--- src/rtl/dzcpu_dma_arbiter_pkg.sv ---
// Shared definitions for the OAM DMA arbiter: burst FSM states and default constants.
package dzcpu_dma_arbiter_pkg;

    typedef enum logic [2:0] {
        StIdle,
        StStart,
        StRd,
        StWr,
        StDone
    } dma_state_e;

    localparam int unsigned DmaLenDefault     = 160;
    localparam logic [15:0] DmaRegAddrDefault = 16'hFF46;
    localparam logic [15:0] OamBaseDefault    = 16'hFE00;

endpackage

--- src/rtl/dzcpu_dma_arbiter_idx_cnt.sv ---
// 8-bit up-counter with synchronous reset and enable; holds the DMA byte index.
module dzcpu_dma_arbiter_idx_cnt (
    input  logic       iClock,
    input  logic       iReset,
    input  logic       iEnable,
    output logic [7:0] oCount
);

    logic [7:0] cnt_d;
    logic [7:0] cnt_q;

    // Next count: advance only when enabled.
    always_comb begin
        cnt_d = cnt_q;
        if (iEnable) begin
            cnt_d = cnt_q + 8'd1;
        end
    end

    // Count register; reset wins over enable.
    always_ff @(posedge iClock) begin
        if (iReset) begin
            cnt_q <= 8'd0;
        end else begin
            cnt_q <= cnt_d;
        end
    end

    assign oCount = cnt_q;

endmodule

--- src/rtl/dzcpu_dma_arbiter.sv ---
// Memory bus arbiter between the dzcpu core and the OAM DMA engine.
// Idle: CPU traffic passes straight through. A write to the DMA register starts a
// burst that copies DMA_LEN bytes from {src,8'h00} to OAM while stalling the CPU.
module dzcpu_dma_arbiter
    import dzcpu_dma_arbiter_pkg::*;
#(
    parameter int unsigned DMA_LEN      = DmaLenDefault,
    parameter logic [15:0] DMA_REG_ADDR = DmaRegAddrDefault,
    parameter logic [15:0] OAM_BASE     = OamBaseDefault
) (
    input  logic        iClock,
    input  logic        iReset,
    input  logic [15:0] iCpuAddr,
    input  logic [7:0]  iCpuData,
    input  logic        iCpuWe,
    output logic [7:0]  oCpuData,
    output logic        oCpuStall,
    output logic [15:0] oMemAddr,
    output logic [7:0]  oMemData,
    output logic        oMemWe,
    input  logic [7:0]  iMemData,
    output logic        oDmaActive
);

    localparam logic [7:0] LastIdx = 8'(DMA_LEN - 1);

    dma_state_e state_d, state_q;
    logic [7:0] src_d, src_q;
    logic [7:0] byte_d, byte_q;
    logic       stall_d, stall_q;
    logic [7:0] idx;
    logic       reg_hit;
    logic       trigger;
    logic       last_byte;
    logic       idx_reset;
    logic       idx_enable;

    assign reg_hit   = (iCpuAddr == DMA_REG_ADDR);
    // CPU inputs only matter while idle; a stalled CPU can never retrigger.
    assign trigger   = (state_q == StIdle) && iCpuWe && reg_hit;
    assign last_byte = (idx == LastIdx);

    assign idx_reset  = iReset | trigger;
    assign idx_enable = (state_q == StWr) && !last_byte;

    dzcpu_dma_arbiter_idx_cnt u_idx_cnt (
        .iClock  (iClock),
        .iReset  (idx_reset),
        .iEnable (idx_enable),
        .oCount  (idx)
    );

    // Next-state, source latch and read-byte capture for the burst sequencer.
    always_comb begin
        state_d = state_q;
        src_d   = src_q;
        byte_d  = byte_q;
        unique case (state_q)
            StIdle: begin
                if (trigger) begin
                    state_d = StStart;
                    src_d   = iCpuData;
                end
            end
            StStart: state_d = StRd;
            StRd: begin
                byte_d  = iMemData;
                state_d = StWr;
            end
            StWr:    state_d = last_byte ? StDone : StRd;
            StDone:  state_d = StIdle;
            default: state_d = StIdle;
        endcase
        // Stall is registered alongside the state so it is high exactly when not idle.
        stall_d = (state_d != StIdle);
    end

    // Sequencer registers; synchronous reset has priority over a trigger write.
    always_ff @(posedge iClock) begin
        if (iReset) begin
            state_q <= StIdle;
            src_q   <= 8'd0;
            byte_q  <= 8'd0;
            stall_q <= 1'b0;
        end else begin
            state_q <= state_d;
            src_q   <= src_d;
            byte_q  <= byte_d;
            stall_q <= stall_d;
        end
    end

    // Bus mux: CPU passthrough when idle, DMA read/write cycles during a burst.
    always_comb begin
        oMemAddr = 16'h0000;
        oMemData = 8'h00;
        oMemWe   = 1'b0;
        unique case (state_q)
            StIdle: begin
                oMemAddr = iCpuAddr;
                oMemData = iCpuData;
                // The DMA register write is consumed here, never forwarded.
                oMemWe   = iCpuWe && !reg_hit;
            end
            StRd: begin
                oMemAddr = {src_q, idx};
            end
            StWr: begin
                oMemAddr = OAM_BASE + {8'h00, idx};
                oMemData = byte_q;
                oMemWe   = 1'b1;
            end
            default: begin
                oMemAddr = 16'h0000;
            end
        endcase
    end

    // CPU readback of the source register works in every state.
    always_comb begin
        oCpuData = reg_hit ? src_q : iMemData;
    end

    assign oCpuStall  = stall_q;
    assign oDmaActive = stall_q;

endmodule
--- config.mk ---
export PLATFORM = ihp-sg13g2
export DESIGN_NAME = dzcpu_dma_arbiter
export DESIGN_NICKNAME = d
export VERILOG_FILES = /design/src/rtl/dzcpu_dma_arbiter_pkg.sv /design/src/rtl/dzcpu_dma_arbiter_idx_cnt.sv /design/src/rtl/dzcpu_dma_arbiter.sv
export SDC_FILE = /design/constraint.sdc
export NUM_CORES = 1
export LEC_CHECK = 0
export BUFFER_PORTS_ARGS = -buffer_cell sg13g2_buf_4
export CORE_UTILIZATION = 37
export DETAILED_ROUTE_END_ITERATION = 8
export HOLD_SLACK_MARGIN = 0.03
export SKIP_LAST_GASP = 1
export SLEW_MARGIN = 20
export SYNTH_ARGS = -nofsm -noshare
export SYNTH_HDL_FRONTEND = slang
export SYNTH_SLANG_ARGS = --single-unit
--- constraint.sdc ---
create_clock -name iClock -period 1.93 [get_ports iClock]
set_clock_uncertainty 0.05 [all_clocks]
set_input_delay 0.386 -clock iClock [delete_from_list [all_inputs] [get_ports iClock]]
set_output_delay 0.386 -clock iClock [all_outputs]
set_load 0.005 [all_outputs]
==> flow_metrics.py <==
metrics = {
    "outcome": {
        "status": "finished, final reports clean",
    },
    "critical_path": {
        "path_delay_family": "buffers and inverters",
        "cp_cell_sequence": "buf_4 > nor2b_1 > nand4_1 > buf_1 > nor3_2 > buf_8 > mux2_1 > buf_4",
        "critical_path_depth": 8,
        "start_kind": "input port",
        "end_kind": "output port",
        "crit_required_ps": 1490,
        "critical_path_class": "input port to output port",
        "critPathArrivalTime_ps": 1340,
        "slowest_stage": "nor3_2",
        "critPathBufInv": 4,
        "crit_path_max_incr_delay_ps": 170,
        "cp_common_cell": "buf_4",
        "reg2reg_depth": 5,
        "path_max_fanout": 6,
    },
    "route": {
        "drc_errors": 0,
        "route.vias.total": 1826,
        "postRouteAntennaNets": 0,
        "wl_per_cell_um": 24.06,
        "routed_wl_um": 8011,
        "drt_iter0_markers": 87,
        "via_per_inst": 5.483,
        "drt_first_pass_iters": 4,
    },
    "clock_network": {
        "cts_tree": "built",
        "cts-htree-levels": 2,
        "numCtsBuffers": 5,
        "ctsHoldBuffers": 0,
        "clk_pin_slew_ps": 50,
        "cts-root-buf": "buf_4",
        "clock_sinks": 28,
        "cts_setup_buffers": 0,
        "clk_latency_ps": 190,
        "postCtsResizedCells": 0,
        "cts_buffer_depth": 2,
    },
    "die": {
        "num_rows": 24,
        "die_x_um": 129.7,
        "nWellTaps": 0,
        "start_util_pct": 38.86,
        "io_pins": 70,
        "die_area_sq_um": 16820,
        "core_sq_um": 8535,
        "die_h_um": 129.7,
    },
    "sta": {
        "period_share_pct": 92.11,
        "setup_violations": 0,
        "fmax_ghz": 0.5625,
        "tightestPinTransition_ps": 285.4,
        "drv_fanout": 0,
        "min_period_ps": 1778,
        "relSlewSlack_pct": 88.62,
        "rsz0062_at_grt": "no",
        "slew_violations": 0,
        "hold_viol_final": 0,
        "tns_ps": 0,
    },
    "grt": {
        "grt_pass1_vias": 1905,
        "track_usage_pct": 6.573,
        "grt_pass1_wl_um": 12420,
        "grt_antenna_before_repair": 0,
        "grt_max_degree": 9,
        "overflow": 0,
    },
    "synth": {
        "ys_ff_latch": 28,
        "synthTopCellsByArea": "dfrbpq_1 41%, mux2_1 8.8%, nand2_1 5.7%",
        "synth_top_area_cell": "dfrbpq_1",
        "yosysWarnings": 1,
        "syn_area_sq_um": 3317,
        "postSynthCellCount": 224,
        "syn_area_per_cell_sq_um": 14.81,
        "yosysUniqueCellTypes": 29,
        "seq_area_frac_synth_pct": 41.36,
        "synth_top_area_share_pct": 41.36,
    },
    "cells_and_area": {
        "n_antenna_cell": 0,
        "area_delta_synth_final_pct": 40.21,
        "final_cell_mix": "74 x buf_4, 28 x dfrbpq_1, 28 x tiehi, 26 x nand2_1, 23 x buf_1",
        "fin_nets": 370,
        "drive_above_1_share_pct": 25.23,
        "nFillCells": 516,
        "design_area_sq_um": 4650,
        "layout_commonest_cell": "buf_4",
    },
    "worst_hold_path": {
        "holdPathStages": 2,
        "hold_class": "register to register",
    },
    "power": {
        "power-per-cell-area_nw_per_um2": 243.1,
        "p_leak_nw": 264.9,
        "vdd_ir_drop_max_mv": 4.755,
    },
    "placed_design": {
        "post-dp-hpwl_um": 6868,
        "post_dp_cell_area_sq_um": 4578,
        "place_congestion": 0.5239,
        "io_buffers": 69,
    },
    "job": {
        "cap_violations": 0,
    },
}
-- cell usage after synthesis (all sizes together) --
cell / n
nor2b: 20
tiehi: 1
nor3: 7
a221oi: 5
o21ai: 15
and2: 4
buf: 17
or2: 2
nor4: 4
mux2: 16
nand4: 5
nand3: 3
a22oi: 17
or3: 7
nand3b: 1
a21oi: 17
or4: 1
nand2: 26
xnor2: 2
nand2b: 1
nor2: 11
dfrbpq: 28
inv: 14
-- through the flow --
stage	instances	power, mW	hold WS [ps]	utilization, %	worst slack (ps)
2_1_floorplan	251	0.8326	228.7	-	292.0
3_3_place_gp	328	0.9254	234.8	53.64	177.7
3_5_place_dp	328	0.9255	243.1	53.64	165.1
4_1_cts	333	1.133	256.8	54.49	159.2
5_1_grt	333	1.164	268.0	54.49	53.28
6_report	333	1.130	256.9	54.49	152.2
-- worst register-to-register path, stage delays in order, from the launching register on --
cell and delay, ps:
dfrbpq_1 230, buf_1 180, nand3b_1 260, or3_2 250, or3_1 150, a221oi_1 130
-- path summary, 6_finish.rpt --
path	to	slack (ps)	from
worst max register to register	u_idx_cnt.oCount[5]	530	state_q[0]
worst min register to register	byte_q[6]	260	byte_q[6]
worst min-delay path	byte_q[6]	260	byte_q[6]
worst max-delay path	oCpuData[2]	150	iCpuAddr[2]
-- flip-flops by register name, summed over array words and instances, names as in the netlist --
| signal | cells |
|---|---|
| oCpuStall | 1 |
| u_idx_cnt.oCount | 8 |
| byte_q | 8 |
| src_q | 8 |
| state_q | 3 |
-- where the power goes --
group / switching (mW) / internal [mW] / total [mW]
Sequential: 0.00000329 / 0.781 / 0.781
Clock: 0.120 / 0.0960 / 0.217
Combinational: 0.0503 / 0.0826 / 0.133
Total: 0.171 / 0.960 / 1.13
-- cells by family (layout without fill, tap and decap cells) --
logic type | Yosys count | count (layout) | share of synthesized area [%]
buf+inv | 31 | 113 | 6.402
other cells | 1 | 28 | 0.2189
mux | 16 | 16 | 8.754
xor+xnor | 2 | 2 | 0.8754
simple gates | 92 | 92 | 25.88
compound gates | 54 | 54 | 16.50
flops | 28 | 28 | 41.36
-- routing by layer --
metal / vias up / GRT usage, % / wire [um]
Metal1: 998 / - / -
Metal3: 22 / 9.971 / 3334
Metal4: 0 / 0 / 73
Metal5: - / 0 / 0
Metal2: 806 / 17.26 / 4603
-- area by class of cell --
type	instances	area, sq um	share of cell area, %
inverters	14	76.20	1.639
tie cells	28	203.2	4.370
repair buffers	94	1201	25.83
multi-input cells	164	1725	37.10
flip-flops and latches	28	1372	29.50
clock buffers	5	72.58	1.561
Power figures use the tool's default switching activity.
